===== src/rtl/gldp_pkg.sv =====
// Shared helpers for the gldp FRC dither path: Mersenne period, mod-P fold and
// checkerboard phase offset. Widths are passed in so every IN_W can share them.
package gldp_pkg;

    function automatic logic [31:0] period_of(input int in_w);
        return (32'd1 << in_w) - 32'd1;
    endfunction

    localparam int          GLDP_IN_W = 5;
    localparam logic [31:0] GLDP_P    = period_of(GLDP_IN_W);

    // Reduce a value below 2^(2*in_w) modulo 2^in_w-1 without a divider.
    function automatic logic [31:0] mod_mersenne(input logic [31:0] v, input int in_w);
        logic [31:0] p;
        logic [31:0] s;
        p = period_of(in_w);
        s = (v & p) + ((v >> in_w) & p);
        s = (s & p) + (s >> in_w);
        if (s == p) begin
            s = '0;
        end
        return s;
    endfunction

    function automatic logic [31:0] phase_offset(input logic sel, input int in_w);
        return sel ? (period_of(in_w) >> 1) : 32'd0;
    endfunction

endpackage


===== src/rtl/gldp_frc_lane.sv =====
// gldp_frc_lane: one channel of the FRC engine -- level capture, fe*L mod P,
// and the on/off threshold compare.
module gldp_frc_lane
    import gldp_pkg::*;
#(
    parameter int IN_W = 5
) (
    input  logic            clk,
    input  logic            rst_n,
    input  logic            i_in_valid,
    input  logic [IN_W-1:0] i_level,
    input  logic [IN_W-1:0] i_fe,
    input  logic            i_s1_valid,
    output logic            o_valid,
    output logic            o_dither
);
    localparam logic [31:0]   P32 = period_of(IN_W);
    localparam logic [IN_W:0] P_X = (IN_W + 1)'(P32);

    logic [IN_W-1:0]   r_lvl;
    logic              r_v2;
    logic [IN_W-1:0]   r_r;
    logic [IN_W-1:0]   r_l2;
    logic              r_v3;
    logic              r_bit;

    logic [2*IN_W-1:0] w_prod;
    logic [31:0]       w_mod_full;
    logic [IN_W:0]     w_sum;
    logic              w_hit;
    logic              w_unused_mod;

    always_comb begin
        w_prod     = (2 * IN_W)'(i_fe) * (2 * IN_W)'(r_lvl);
        w_mod_full = mod_mersenne(32'(w_prod), IN_W);
        // r + L reaches P exactly L times over P consecutive effective frames
        w_sum      = {1'b0, r_r} + {1'b0, r_l2};
        w_hit      = (w_sum >= P_X);
    end

    assign w_unused_mod = ^w_mod_full[31:IN_W];

    always_ff @(posedge clk or negedge rst_n) begin
        if (!rst_n) begin
            r_lvl <= '0;
            r_v2  <= 1'b0;
            r_r   <= '0;
            r_l2  <= '0;
            r_v3  <= 1'b0;
            r_bit <= 1'b0;
        end else begin
            if (i_in_valid) begin
                r_lvl <= i_level;
            end
            r_v2 <= i_s1_valid;
            if (i_s1_valid) begin
                r_r  <= w_mod_full[IN_W-1:0];
                r_l2 <= r_lvl;
            end
            r_v3 <= r_v2;
            if (r_v2) begin
                r_bit <= w_hit;
            end
        end
    end

    assign o_valid  = r_v3;
    assign o_dither = r_bit;

endmodule


===== src/rtl/gldp_frc.sv =====
// gldp_frc: CH-channel frame-rate-control dither engine, 3-cycle latency.
// Define GLDP_FRC_SUPERFRAME_INV_EN to swap checkerboard phases every P frames.
module gldp_frc
    import gldp_pkg::*;
#(
    parameter int IN_W = 5,
    parameter int CH   = 3
) (
    input  logic               clk,
    input  logic               rst_n,
    input  logic               frame_start,
    input  logic               line_start,
    input  logic               in_valid,
    input  logic [CH*IN_W-1:0] in_data,
    input  logic               inv,
    output logic               out_valid,
    output logic [CH-1:0]      out_dither
);
    localparam logic [31:0]     P32    = period_of(IN_W);
    localparam logic [IN_W-1:0] P_LAST = IN_W'(P32 - 32'd1);

    logic [IN_W-1:0] r_fcnt;
    logic            r_sinv;
    logic            r_ypar;
    logic            r_xpar;
    logic [IN_W-1:0] r_fe;
    logic            r_s1_valid;

    logic            w_wrap;
    logic [IN_W-1:0] w_fcnt_nxt;
    logic            w_sinv_nxt;
    logic            w_ypar_nxt;
    logic            w_xpar_cur;
    logic            w_phase;
    logic [31:0]     w_fe_full;
    logic [IN_W-1:0] w_fe;
    logic [CH-1:0]   w_lane_valid;
    logic            w_unused_fe;

    // A pixel arriving with frame/line start already sees the updated counters.
    always_comb begin
        w_wrap     = frame_start && (r_fcnt == P_LAST);
        w_fcnt_nxt = r_fcnt;
        if (frame_start) begin
            w_fcnt_nxt = w_wrap ? '0 : r_fcnt + IN_W'(1);
        end
`ifdef GLDP_FRC_SUPERFRAME_INV_EN
        w_sinv_nxt = r_sinv ^ w_wrap;
`else
        w_sinv_nxt = r_sinv;
`endif
        w_ypar_nxt = frame_start ? 1'b0 : (r_ypar ^ line_start);
        w_xpar_cur = (frame_start || line_start) ? 1'b0 : r_xpar;
        w_phase    = w_xpar_cur ^ w_ypar_nxt ^ inv ^ w_sinv_nxt;
        w_fe_full  = mod_mersenne(32'(w_fcnt_nxt) + phase_offset(w_phase, IN_W), IN_W);
        w_fe       = w_fe_full[IN_W-1:0];
    end

    assign w_unused_fe = ^w_fe_full[31:IN_W];

    always_ff @(posedge clk or negedge rst_n) begin
        if (!rst_n) begin
            r_fcnt     <= '0;
            r_sinv     <= 1'b0;
            r_ypar     <= 1'b0;
            r_xpar     <= 1'b0;
            r_fe       <= '0;
            r_s1_valid <= 1'b0;
        end else begin
            r_fcnt     <= w_fcnt_nxt;
            r_sinv     <= w_sinv_nxt;
            r_ypar     <= w_ypar_nxt;
            r_xpar     <= in_valid ? ~w_xpar_cur : w_xpar_cur;
            r_s1_valid <= in_valid;
            if (in_valid) begin
                r_fe <= w_fe;
            end
        end
    end

    for (genvar c = 0; c < CH; c++) begin : g_lane
        gldp_frc_lane #(
            .IN_W (IN_W)
        ) u_lane (
            .clk        (clk),
            .rst_n      (rst_n),
            .i_in_valid (in_valid),
            .i_level    (in_data[c*IN_W +: IN_W]),
            .i_fe       (r_fe),
            .i_s1_valid (r_s1_valid),
            .o_valid    (w_lane_valid[c]),
            .o_dither   (out_dither[c])
        );
    end

    assign out_valid = &w_lane_valid;

endmodule


===== config.mk =====
export PLATFORM = asap7
export DESIGN_NAME = gldp_frc
export DESIGN_NICKNAME = d
export VERILOG_FILES = /design/src/rtl/gldp_pkg.sv /design/src/rtl/gldp_frc_lane.sv /design/src/rtl/gldp_frc.sv
export SDC_FILE = /design/constraint.sdc
export NUM_CORES = 1
export LEC_CHECK = 0
export ABC_AREA = 1
export BUFFER_PORTS_ARGS = -buffer_cell BUFx2_ASAP7_75t_R
export CELL_PAD_IN_SITES_DETAIL_PLACEMENT = 1
export CELL_PAD_IN_SITES_GLOBAL_PLACEMENT = 1
export CORE_MARGIN = 0.75
export CORE_UTILIZATION = 46
export CORNER = BC
export CTS_CLUSTER_SIZE = 12
export DETAILED_ROUTE_END_ITERATION = 7
export HOLD_SLACK_MARGIN = 8.0
export PLACE_DENSITY = 0.88
export SYNTH_ARGS = -nofsm -noshare
export SYNTH_HDL_FRONTEND = slang
export SYNTH_SLANG_ARGS = --single-unit

===== constraint.sdc =====
# times in ps, capacitances in fF
create_clock -name clk -period 500 [get_ports clk]
set_input_delay 25 -clock clk [delete_from_list [all_inputs] [get_ports clk]]
set_output_delay 25 -clock clk [all_outputs]
set_load 2 [all_outputs]

==> results.toml, run 1 <==
[clock_tree]
root_buffer = "BUFx4"
cts_tree = "built"
cts_buffers = 9
htreeDepth = 3
worstSkewPairLatency_ps = 49
clock-sinks = 63
clkTransAtPathRegs_ps = 19
cts_buffer_depth = 2

[route]
wl_per_cell_um = 1.90
wl_m4_um = 134
viasPerCell = 6.51
drt_iter0_drc = 132
drt-pass1-iter-count = 4
drc = 0
wl_m2_um = 790
drt.antenna.violating_nets = 0
vias = 7764
wirelength_um = 2260
m3_length_um = 1320

[yosys]
syn_area_um2 = 108
netlist-cell-type-count = 38
async_flop_share_pct = 100
synthCells = 901
synth.avg_cell_area_um2 = 0.120
ys_warn_count = 1
ys_seq_elements = 63
ys_seq_area_share_pct = 22.1
synth_ff_type = "DFFASRHQNx1"

[critical_path]
critPathLaunchType = "flop"
worstPathArrival_ps = 565
critical_path.endpoint_type = "flop"
crit_type = "flop to flop"
slowest_stage = "DFFASRHQNx1"
cp_common_cell = "FAx1"
path_max_fanout = 4
slowest_delay_ps = 52
cp.required_ps = 534
path_cells = "NOR2x2, FAx1, INVx1, FAx1, INVx1, FAx1, INVx1, FAx1, FAx1, AND2x2, FAx1, INVx1, FAx1, INVx1, NAND2x1, NAND2x1, NAND3x1, AOI21x1, NAND2x1, NOR2x1, OAI21x1, NOR2x1, OAI21x1"

[sta]
relSlewSlack_pct = 30.3
setup_viol = 15
setup_ws_ps = -31.4
skew_ps = 3.19
fin_crit_ps = 531
drv_slew = 0
period_share_pct = 106
tightest_slew_ps = 223
fmax_ghz = 1.88
rsz0062_at_grt = "true"
finalHoldViolations = 0

[place]
port_buffers = 24
place_area_um2 = 119
gp_congestion = 0.554
place_hpwl_um = 1670

[global_route]
grt_overflow = 0
grt_pass1_wl_um = 3760
grtUsageTotal_pct = 10.1
grt_pass1_vias = 7912
grt_max_degree = 64

[die]
die_h_um = 16.8
num_rows = 56
io_pins = 25
start_util_pct = 46.8
chipWidth_um = 16.8
core_area_um2 = 231
dieArea_um2 = 283

[layout]
final_common_cell = "INVx1"
drive_above_1_share_pct = 31.0
n_antenna_cell = 0
final_net_count = 1130
synthToLayoutAreaGrowth_pct = 15.5
stdcell_area_um2 = 125
most-common-layout-cells = "INVx1 (136), NOR2x1 (132), BUFx3 (85)"

[hold_path]
hold_path.class = "input port to flop"

[outcome]
violations = "negative setup slack"
status = "finished with violations"

[flow_run]
cap_violations = 0
==> worst max-delay path: cells and delay by family (launching register included) <==
kind	cells	cell delay, ps
adders and majority gates	7	230
and+or+nand+nor	8	115
buffers and inverters	5	75
DFF	1	52
AOI/OAI and AO/OA	3	42
==> logic make-up (layout without fill, tap and decap cells) <==
| kind of cell | Yosys count | after routing | share of synthesized area (%) |
|---|---|---|---|
| other | 1 | 63 | 0.0405 |
| buffers and inverters | 184 | 302 | 9.40 |
| adders and majority gates | 43 | 43 | 7.45 |
| xor gates and xnor gates | 70 | 70 | 10.4 |
| and+or+nand+nor | 314 | 314 | 27.0 |
| AOI/OAI and AO/OA | 226 | 226 | 23.6 |
| DFF | 63 | 63 | 22.1 |
==> worst paths after layout <==
| path | start | to | slack [ps] | cells after the start |
|---|---|---|---|---|
| max in group asynchronous | rst_n | r_ypar | 436 | 1 |
| setup reg to reg | g_lane[0].u_lane.r_lvl[2] | g_lane[0].u_lane.r_r[0] | -31 | 23 |
| hold / removal | in_data[14] | g_lane[2].u_lane.r_lvl[4] | 11 | 4 |
| hold reg to reg | g_lane[1].u_lane.o_dither | g_lane[1].u_lane.o_dither | 40 | 1 |
| setup / recovery | g_lane[0].u_lane.r_lvl[2] | g_lane[0].u_lane.r_r[0] | -31 | 23 |
| min in group asynchronous | rst_n | g_lane[1].u_lane.o_dither | 17 | 1 |
==> state kept, by name (all words and copies together), names as in the netlist, 3 cells and up <==
signal	cells
g_lane.u_lane.r_l2	15
g_lane.u_lane.r_lvl	15
r_fe	5
r_fcnt	5
g_lane.u_lane.o_dither	3
g_lane.u_lane.r_r	15
==> metal layers <==
layer  global-route usage, %  part of all wire [%]  vias up
M1                         -                     -     3023
M2                      21.7                    35     4451
M3                      23.6                    58      259
M4                      1.90                   5.9       31
M5                      1.08                  0.88        0
M6                         0                     0        0
M7                         0                     0        -
==> layout make-up <==
| type | count | area (um^2) |
|---|---|---|
| Clock buffer | 10 | 1.15 |
| Clock inverter | 6 | 1.01 |
| Fill cell | 1691 | 106 |
| Inverter | 141 | 6.25 |
| Multi-Input combinational cell | 653 | 74.4 |
| Sequential cell | 63 | 23.9 |
| Tap cell | 112 | 3.27 |
| Tie cell | 63 | 2.76 |
| Timing Repair Buffer | 145 | 12.1 |
==> cells in the mapped netlist, drive strengths merged, types with 2 or more instances <==
cell type | number | area share [%]
AO22 | 4 | 0.49
FA | 33 | 6.2
OAI22 | 9 | 1.2
OA21 | 5 | 0.47
BUF | 43 | 3.7
AOI21 | 81 | 8.7
MAJ | 10 | 1.2
DFFASRHQN | 63 | 22
AO21 | 42 | 3.4
AND2 | 44 | 3.6
OR4 | 2 | 0.19
OR2 | 12 | 0.97
AND3 | 10 | 0.81
OR3 | 2 | 0.16
XOR2 | 61 | 9.1
AO221 | 2 | 0.27
OA211 | 5 | 0.54
NAND2 | 85 | 7.1
OAI21 | 77 | 8.3
NAND3 | 7 | 1.2
XNOR2 | 9 | 1.3
INV | 141 | 5.7
NOR2 | 150 | 13
==> through the flow <==
step | setup TNS, ps | utilization [%] | hold WS [ps] | cells | setup WS [ps]
floorplan | -565 | - | 8.10 | 963 | -44.5
global placement | -14.9 | 51.3 | 38.9 | 1128 | -3.65
detailed placement | -187 | 51.3 | 39.3 | 1128 | -21.9
CTS | -152 | 53.9 | 8.97 | 1189 | -17.7
global route | -631 | 54.0 | 8.08 | 1193 | -57.3
finish | -286 | 54.0 | 10.6 | 1193 | -31.4
==> repair_timing <==
action | CTS | global route
gates resized for setup | 9 | 0
endpoints found under the setup margin | 15 | 15
hold buffers | 31 | 0
setup buffers | 14 | 4
endpoints found under the hold margin | 16 | 0
pin swaps | 33 | 15
Power of run 1 is not shown: default switching activity piles up to over one toggle a cycle in this logic, so the estimate is an artifact.
==> run 2: changes to the inputs <==
--- a/config.mk
+++ b/config.mk
@@ -5,17 +5,17 @@
 export SDC_FILE = /design/constraint.sdc
 export NUM_CORES = 1
 export LEC_CHECK = 0
-export ABC_AREA = 1
 export BUFFER_PORTS_ARGS = -buffer_cell BUFx2_ASAP7_75t_R
 export CELL_PAD_IN_SITES_DETAIL_PLACEMENT = 1
 export CELL_PAD_IN_SITES_GLOBAL_PLACEMENT = 1
 export CORE_MARGIN = 0.75
 export CORE_UTILIZATION = 46
 export CORNER = BC
-export CTS_CLUSTER_SIZE = 12
 export DETAILED_ROUTE_END_ITERATION = 7
 export HOLD_SLACK_MARGIN = 8.0
-export PLACE_DENSITY = 0.88
+export PLACE_DENSITY = 0.87
 export SYNTH_ARGS = -nofsm -noshare
 export SYNTH_HDL_FRONTEND = slang
+export SYNTH_HIERARCHICAL = 1
+export SYNTH_MINIMUM_KEEP_SIZE = 0
 export SYNTH_SLANG_ARGS = --single-unit
==> results.toml, run 2 <==
[sta]
fin_crit_ps = 587
period_share_pct = 117
finalHoldViolations = 0
setup_ws_ps = -86.8
rsz0062_at_grt = "true"
fmax_ghz = 1.70
skew_ps = 2.68
setup_viol = 15
tightest_slew_ps = 242
drv_slew = 0
relSlewSlack_pct = 24.4
timing.hold.ws_ps = 10.9

[place]
gp_congestion = 0.566
place_hpwl_um = 1850
place_area_um2 = 123
place_ws_ps = -98.3
port_buffers = 24
placed_cells = 1125

[yosys]
ys_top_cells_by_count = "INVx1 (93), DFFASRHQNx1 (67), NAND2x1 (59)"
synth_ff_type = "DFFASRHQNx1"
synthCells = 818
synth.avg_cell_area_um2 = 0.129
ys_warn_count = 35
syn_area_um2 = 105
synth_top_area_cell = "DFFASRHQNx1"
synth_most_common_cell = "INVx1"
synthTopCellsByArea = "DFFASRHQNx1 (24%), XNOR2x2 (8.5%), FAx1 (5.8%)"
async_flop_share_pct = 100
ys_seq_elements = 67
ys_seq_area_share_pct = 24.1
synth_top_area_share_pct = 24.1
netlist-cell-type-count = 50

[clock_tree]
clkTransAtPathRegs_ps = 19
cts_buffers = 9
clock-sinks = 67
htreeDepth = 3
cts_tree = "built"
root_buffer = "BUFx4"
cts_buffer_depth = 2
worstSkewPairLatency_ps = 48

[layout]
fillerInstances = 1676
stdcell_area_um2 = 129
most-common-layout-cells = "BUFx3 (169), INVx1 (89), DFFASRHQNx1 (67), TIEHIx1 (67), NAND2x1 (59)"
n_antenna_cell = 0
top_regs = "g_lane.u_lane/r_l2: 15 flops, g_lane.u_lane/r_lvl: 15 flops, g_lane.u_lane/r_r: 15 flops"
final_common_cell = "BUFx3"
fin_util_pct = 57.7
final_net_count = 1131
synthToLayoutAreaGrowth_pct = 22.9
drive_above_1_share_pct = 48.9
final_cells = 1195

[power_and_ir_drop]
p_seq_share_pct = 9.7
leakage_nw = 84.0
power_frac_comb_pct = 85.6
p_switching_mw = 1.40
sw_frac_of_total_pct = 43.7
p_per_area_mw_per_mm2 = 24800
power_frac_clock_pct = 4.7
worst_ir_drop_vdd_v = 0.00758
intPower_mw = 1.81

[route]
wl_m2_um = 808
wirelength_um = 2330
wl_m4_um = 158
viasPerCell = 6.84
drt-pass1-iter-count = 4
drt_iter0_drc = 158
vias = 8169
drt.antenna.violating_nets = 0
wl_per_cell_um = 1.95
m3_length_um = 1350
drc = 0

[critical_path]
path_cells = "INVx2, AND2x4, XNOR2x2, XNOR2x2, FAx1, INVx1, FAx1, INVx1, FAx1, OR3x1, OR2x2, OA211x2, AO21x1, OA211x2, XOR2x2, FAx1, INVx1, FAx1, XOR2x2, XNOR2x2, NAND2x1, OAI21x1, OAI22x1"
setup.worst_path.start = "r_fe[1]"
crit_type = "flop to flop"
worstPathArrival_ps = 621
critPathLaunchType = "flop"
cp.required_ps = 534
slowest_stage = "FAx1"
cp_common_cell = "FAx1"
slowest_delay_ps = 47
path_max_fanout = 5
r2r-start = "r_fe[1]"
critical_path.endpoint_type = "flop"

[die]
dieArea_um2 = 277
start_util_pct = 46.9
num_rows = 55
core_area_um2 = 225
io_pins = 25
chipWidth_um = 16.6
die_h_um = 16.6

[outcome]
status = "finished with violations"
violations = "negative setup slack"

[global_route]
grt_overflow = 0
grt_pass1_wl_um = 3810
grt_pass1_vias = 8108
grt_max_degree = 68
grtUsageTotal_pct = 10.3

[hold_path]
hold_start = "in_data[14]"
hold_path.class = "input port to flop"

[flow_run]
cap_violations = 0
==> run 2: changes by cell type in the layout (fill, tap and decap cells not counted), sizes merged, moves of 35 or more <==
| cell | delta |
|---|---|
| AOI21 | -67 |
| BUF | +84 |
| INV | -38 |
| NOR2 | -105 |
| OA21 | +40 |
| OAI21 | -58 |
| OR3 | +35 |
| XNOR2 | +49 |
| XOR2 | -49 |
==> run 2: path summary, 6_finish.rpt <==
check | end | slack, ps | cells past startpoint
max reg2reg | g_lane[2].u_lane/r_r[3] | -87 | 23
min | g_lane[2].u_lane/r_lvl[4] | 11 | 5
max in group asynchronous | r_fcnt[3] | 427 | 1
min in group asynchronous | g_lane[1].u_lane/r_r[4] | 13 | 1
max | g_lane[2].u_lane/r_r[3] | -87 | 23
min reg2reg | g_lane[2].u_lane/r_r[1] | 38 | 1
==> run 2: cells by family (layout without fill, tap and decap cells) <==
family	Yosys count	after routing	share of synthesized area [%]
AOI/OAI and AO/OA	203	203	23.5
xor gates and xnor gates	70	70	10.7
adders and majority gates	61	61	9.67
buffers and inverters	143	347	8.04
DFF	67	67	24.1
other	4	67	0.166
and+or+nand+nor	270	270	23.8
==> run 2: metal layers <==
| layer | share of wire, % | global-route usage (%) | up-vias |
|---|---|---|---|
| M1 | - | - | 3173 |
| M2 | 35 | 22.1 | 4628 |
| M3 | 58 | 24.7 | 351 |
| M4 | 6.8 | 1.59 | 17 |
| M5 | 0.60 | 0.948 | 0 |
| M6 | 0 | 0 | 0 |
| M7 | 0 | 0 | - |
==> run 2: critical path: cells and delay by family (launching register included) <==
kind | cells | cell delay [ps]
compound gates | 5 | 102
xor+xnor | 5 | 125
fa+ha+maj | 5 | 157
buf+inv | 4 | 64
flops | 1 | 44
simple gates | 4 | 76
==> run 2: what timing repair did <==
action / in CTS / in global routing
hold endpoints to repair: 17 / 0
pin swaps: 49 / 19
hold buffers: 31 / 0
setup buffers: 16 / 9
gates resized for setup: 5 / 5
endpoints found under the setup margin: 15 / 15
==> run 2: area by class of cell <==
| type | instances | area, um^2 | share of cell area (%) |
|---|---|---|---|
| flip-flops and latches | 67 | 25.4 | 19.6 |
| clock inverters | 6 | 0.758 | 0.586 |
| repair buffers | 229 | 19.5 | 15.1 |
| well taps | 110 | 3.21 | 2.48 |
| inverters | 102 | 4.77 | 3.68 |
| clock buffers | 10 | 1.15 | 0.890 |
| tie cells | 67 | 2.93 | 2.26 |
| multi-input cells | 604 | 71.8 | 55.4 |
==> run 2: per-stage QoR <==
step           power, mW  TNS [ps]
4_1_cts             3.19     -1124
6_report            3.21     -1211
3_3_place_gp        2.92     -1094
2_1_floorplan       2.35     -1461
5_1_grt             3.32     -1449
3_5_place_dp        2.97     -1296
==> run 2: power by group through the flow <==
stage / Combinational (mW) / Sequential (mW) / Clock (mW)
floorplan: 2.04 / 0.303 / 0
global placement: 2.61 / 0.315 / 0
detailed placement: 2.65 / 0.315 / 0
finish: 2.75 / 0.311 / 0.150
CTS: 2.72 / 0.311 / 0.151
global route: 2.85 / 0.315 / 0.158
(Power assumes the default switching activity.)
==> run 3: changes to the inputs <==
--- a/config.mk
+++ b/config.mk
@@ -9,11 +9,13 @@
 export CELL_PAD_IN_SITES_DETAIL_PLACEMENT = 1
 export CELL_PAD_IN_SITES_GLOBAL_PLACEMENT = 1
 export CORE_MARGIN = 0.75
-export CORE_UTILIZATION = 46
+export CORE_UTILIZATION = 47
 export CORNER = BC
+export CTS_BUF_LIST = BUFx8_ASAP7_75t_R
+export CTS_CLUSTER_DIAMETER = 20
 export DETAILED_ROUTE_END_ITERATION = 7
 export HOLD_SLACK_MARGIN = 8.0
-export PLACE_DENSITY = 0.87
+export PLACE_DENSITY = 0.89
 export SYNTH_ARGS = -nofsm -noshare
 export SYNTH_HDL_FRONTEND = slang
 export SYNTH_HIERARCHICAL = 1
==> results.toml, run 3 (synthesized netlist as in run 2, its figures left out) <==
[hold_path]
hold_path.class = "input port to flop"
hold_start = "in_data[14]"
min_path_cells = 4
hold_end = "g_lane[2].u_lane/r_lvl[4]"

[clock_tree]
root_buffer = "BUFx8"
htreeDepth = 3
cts_buffer_depth = 2
clock-sinks = 67
worstSkewPairLatency_ps = 41
cts_buffers = 9
clkTransAtPathRegs_ps = 12
cts_tree = "built"

[critical_path]
critPathLaunchType = "flop"
worstPathArrival_ps = 616
path_max_fanout = 5
crit_type = "flop to flop"
r2r-start = "g_lane[0].u_lane/r_lvl[4]"
critical_path.endpoint_type = "flop"
r2r_end = "g_lane[0].u_lane/r_r[3]"
cp.required_ps = 526
reg2regPathDepth = 22
r2r_slack_ps = -91

[power_and_ir_drop]
sw_frac_of_total_pct = 43.5
power_frac_comb_pct = 85.2
intPower_mw = 1.86
p_per_area_mw_per_mm2 = 25600
leakage_nw = 82.6
total_power_mw = 3.28
power_frac_clock_pct = 5.3
worst_ir_drop_vdd_v = 0.00989
p_seq_share_pct = 9.5
p_switching_mw = 1.43

[sta]
period_share_pct = 118
drv_slew = 0
relSlewSlack_pct = 39.0
rsz0062_at_grt = "true"
timing.hold.ws_ps = 9.02
setup_viol = 15
setup_ws_ps = -90.8
finalHoldViolations = 0
fin_crit_ps = 591
fmax_ghz = 1.69
setup_tns_ps = -1304
tightest_slew_ps = 195
skew_ps = 2.25

[place]
port_buffers = 24
gp_congestion = 0.574
placed_cells = 1123
place_hpwl_um = 1840

[layout]
final_common_cell = "BUFx3"
multi_input_area_um2 = 71.7
most-common-layout-cells = "BUFx3 (159), INVx1 (92), DFFASRHQNx1 (67), TIEHIx1 (67), NAND2x1 (59)"
n_antenna_cell = 0
final_cells = 1176
drive_above_1_share_pct = 47.7
fillerInstances = 1637
regArea_um2 = 25.4
top_regs = "g_lane.u_lane/r_l2: 15 flops, g_lane.u_lane/r_lvl: 15 flops, g_lane.u_lane/r_r: 15 flops"
final_net_count = 1112
synthToLayoutAreaGrowth_pct = 21.7

[global_route]
grtUsageTotal_pct = 11.0
grt_max_degree = 68
grt_pass1_vias = 7987
grt_overflow = 0
grt_pass1_wl_um = 3840

[flow_run]
cap_violations = 0

[die]
num_rows = 55
chipWidth_um = 16.5
core_area_um2 = 222
die_h_um = 16.5
io_pins = 25
start_util_pct = 47.4
dieArea_um2 = 271

[route]
drt-pass1-iter-count = 4
drt.antenna.violating_nets = 0
wirelength_um = 2470
m3_length_um = 1430
wl_m2_um = 835
viasPerCell = 6.99
wl_m4_um = 180
vias = 8225
drc = 0
drt_iter0_drc = 150
wl_per_cell_um = 2.10

[outcome]
violations = "negative setup slack"
status = "finished with violations"
-- run 3: changes by cell type in the layout (fill, tap and decap cells not counted), moves of 2 or more --
| cell | delta |
|---|---|
| BUFx3 | -10 |
| BUFx2 | -11 |
| BUFx8 | +9 |
| INVx1 | +3 |
| BUFx6f | +2 |
| BUFx4 | -9 |
-- run 3: worst max path at each step --
stage | cells after the start | to | from | slack [ps]
final | 22 | g_lane[0].u_lane/r_r[3] | g_lane[0].u_lane/r_lvl[4] | -91
after global routing | 24 | g_lane[1].u_lane/r_r[1] | r_fe[0] | -110
after CTS | 23 | g_lane[0].u_lane/r_r[2] | g_lane[0].u_lane/r_lvl[4] | -87
after detailed placement | 23 | g_lane[2].u_lane/r_r[0] | g_lane[2].u_lane/r_lvl[4] | -96
after global placement | 23 | g_lane[2].u_lane/r_r[0] | r_fe[0] | -80
after floorplan | 22 | g_lane[0].u_lane/r_r[0] | g_lane[0].u_lane/r_lvl[3] | -108
-- run 3: power by group through the flow --
stage / clock network, mW / registers, mW / logic (mW)
3_3_place_gp: 0 / 0.315 / 2.60
4_1_cts: 0.174 / 0.313 / 2.69
5_1_grt: 0.181 / 0.317 / 2.90
2_1_floorplan: 0 / 0.303 / 2.04
6_report: 0.173 / 0.313 / 2.80
3_5_place_dp: 0 / 0.317 / 2.66
-- run 3: per-layer routing --
layer	GRT usage, %	share of wire (%)	up-vias
M7	0	0	-
M6	0	0	0
M5	1.01	0.85	0
M4	1.85	7.3	27
M3	26.3	58	380
M2	23.2	34	4680
M1	-	-	3138
-- run 3: repair_timing --
action	in CTS	in global routing
setup buffers	5	12
hold buffers	20	0
resized for setup	3	4
pin swaps	28	33
hold endpoints to repair	14	0
setup endpoints to repair	15	15
-- run 3: critical path: stages, from the launching register on --
cell and delay (ps):
DFFASRHQNx1 45, INVx1 14, AND2x4 17, XNOR2x2 21, XNOR2x2 27, FAx1 50, INVx1 14, FAx1 40
INVx1 17, FAx1 22, OR3x1 29, OR2x2 19, OA211x2 25, AO21x1 16, OA211x2 25, XOR2x2 27
FAx1 21, OR4x1 29, OA211x2 27, OA31x2 23, OR4x1 34, XNOR2x1 19, OAI22x1 11
-- run 3: final cells by class --
class	count	share of cell area [%]
Timing Repair Buffer	210	14.1
Inverter	102	3.70
Tie cell	67	2.29
Tap cell	110	2.50
Multi-Input combinational cell	604	55.9
Clock inverter	7	0.409
Sequential cell	67	19.8
Clock buffer	9	1.23
-- run 3: through the flow --
stage                     cell area [um^2]  utilization [%]  setup WS, ps
after floorplan                        108                -          -108
after detailed placement               123             55.3         -95.6
after global placement                 123             55.3         -80.5
after global routing                   128             57.7          -110
after CTS                              127             57.1         -86.9
final                                  128             57.7         -90.8
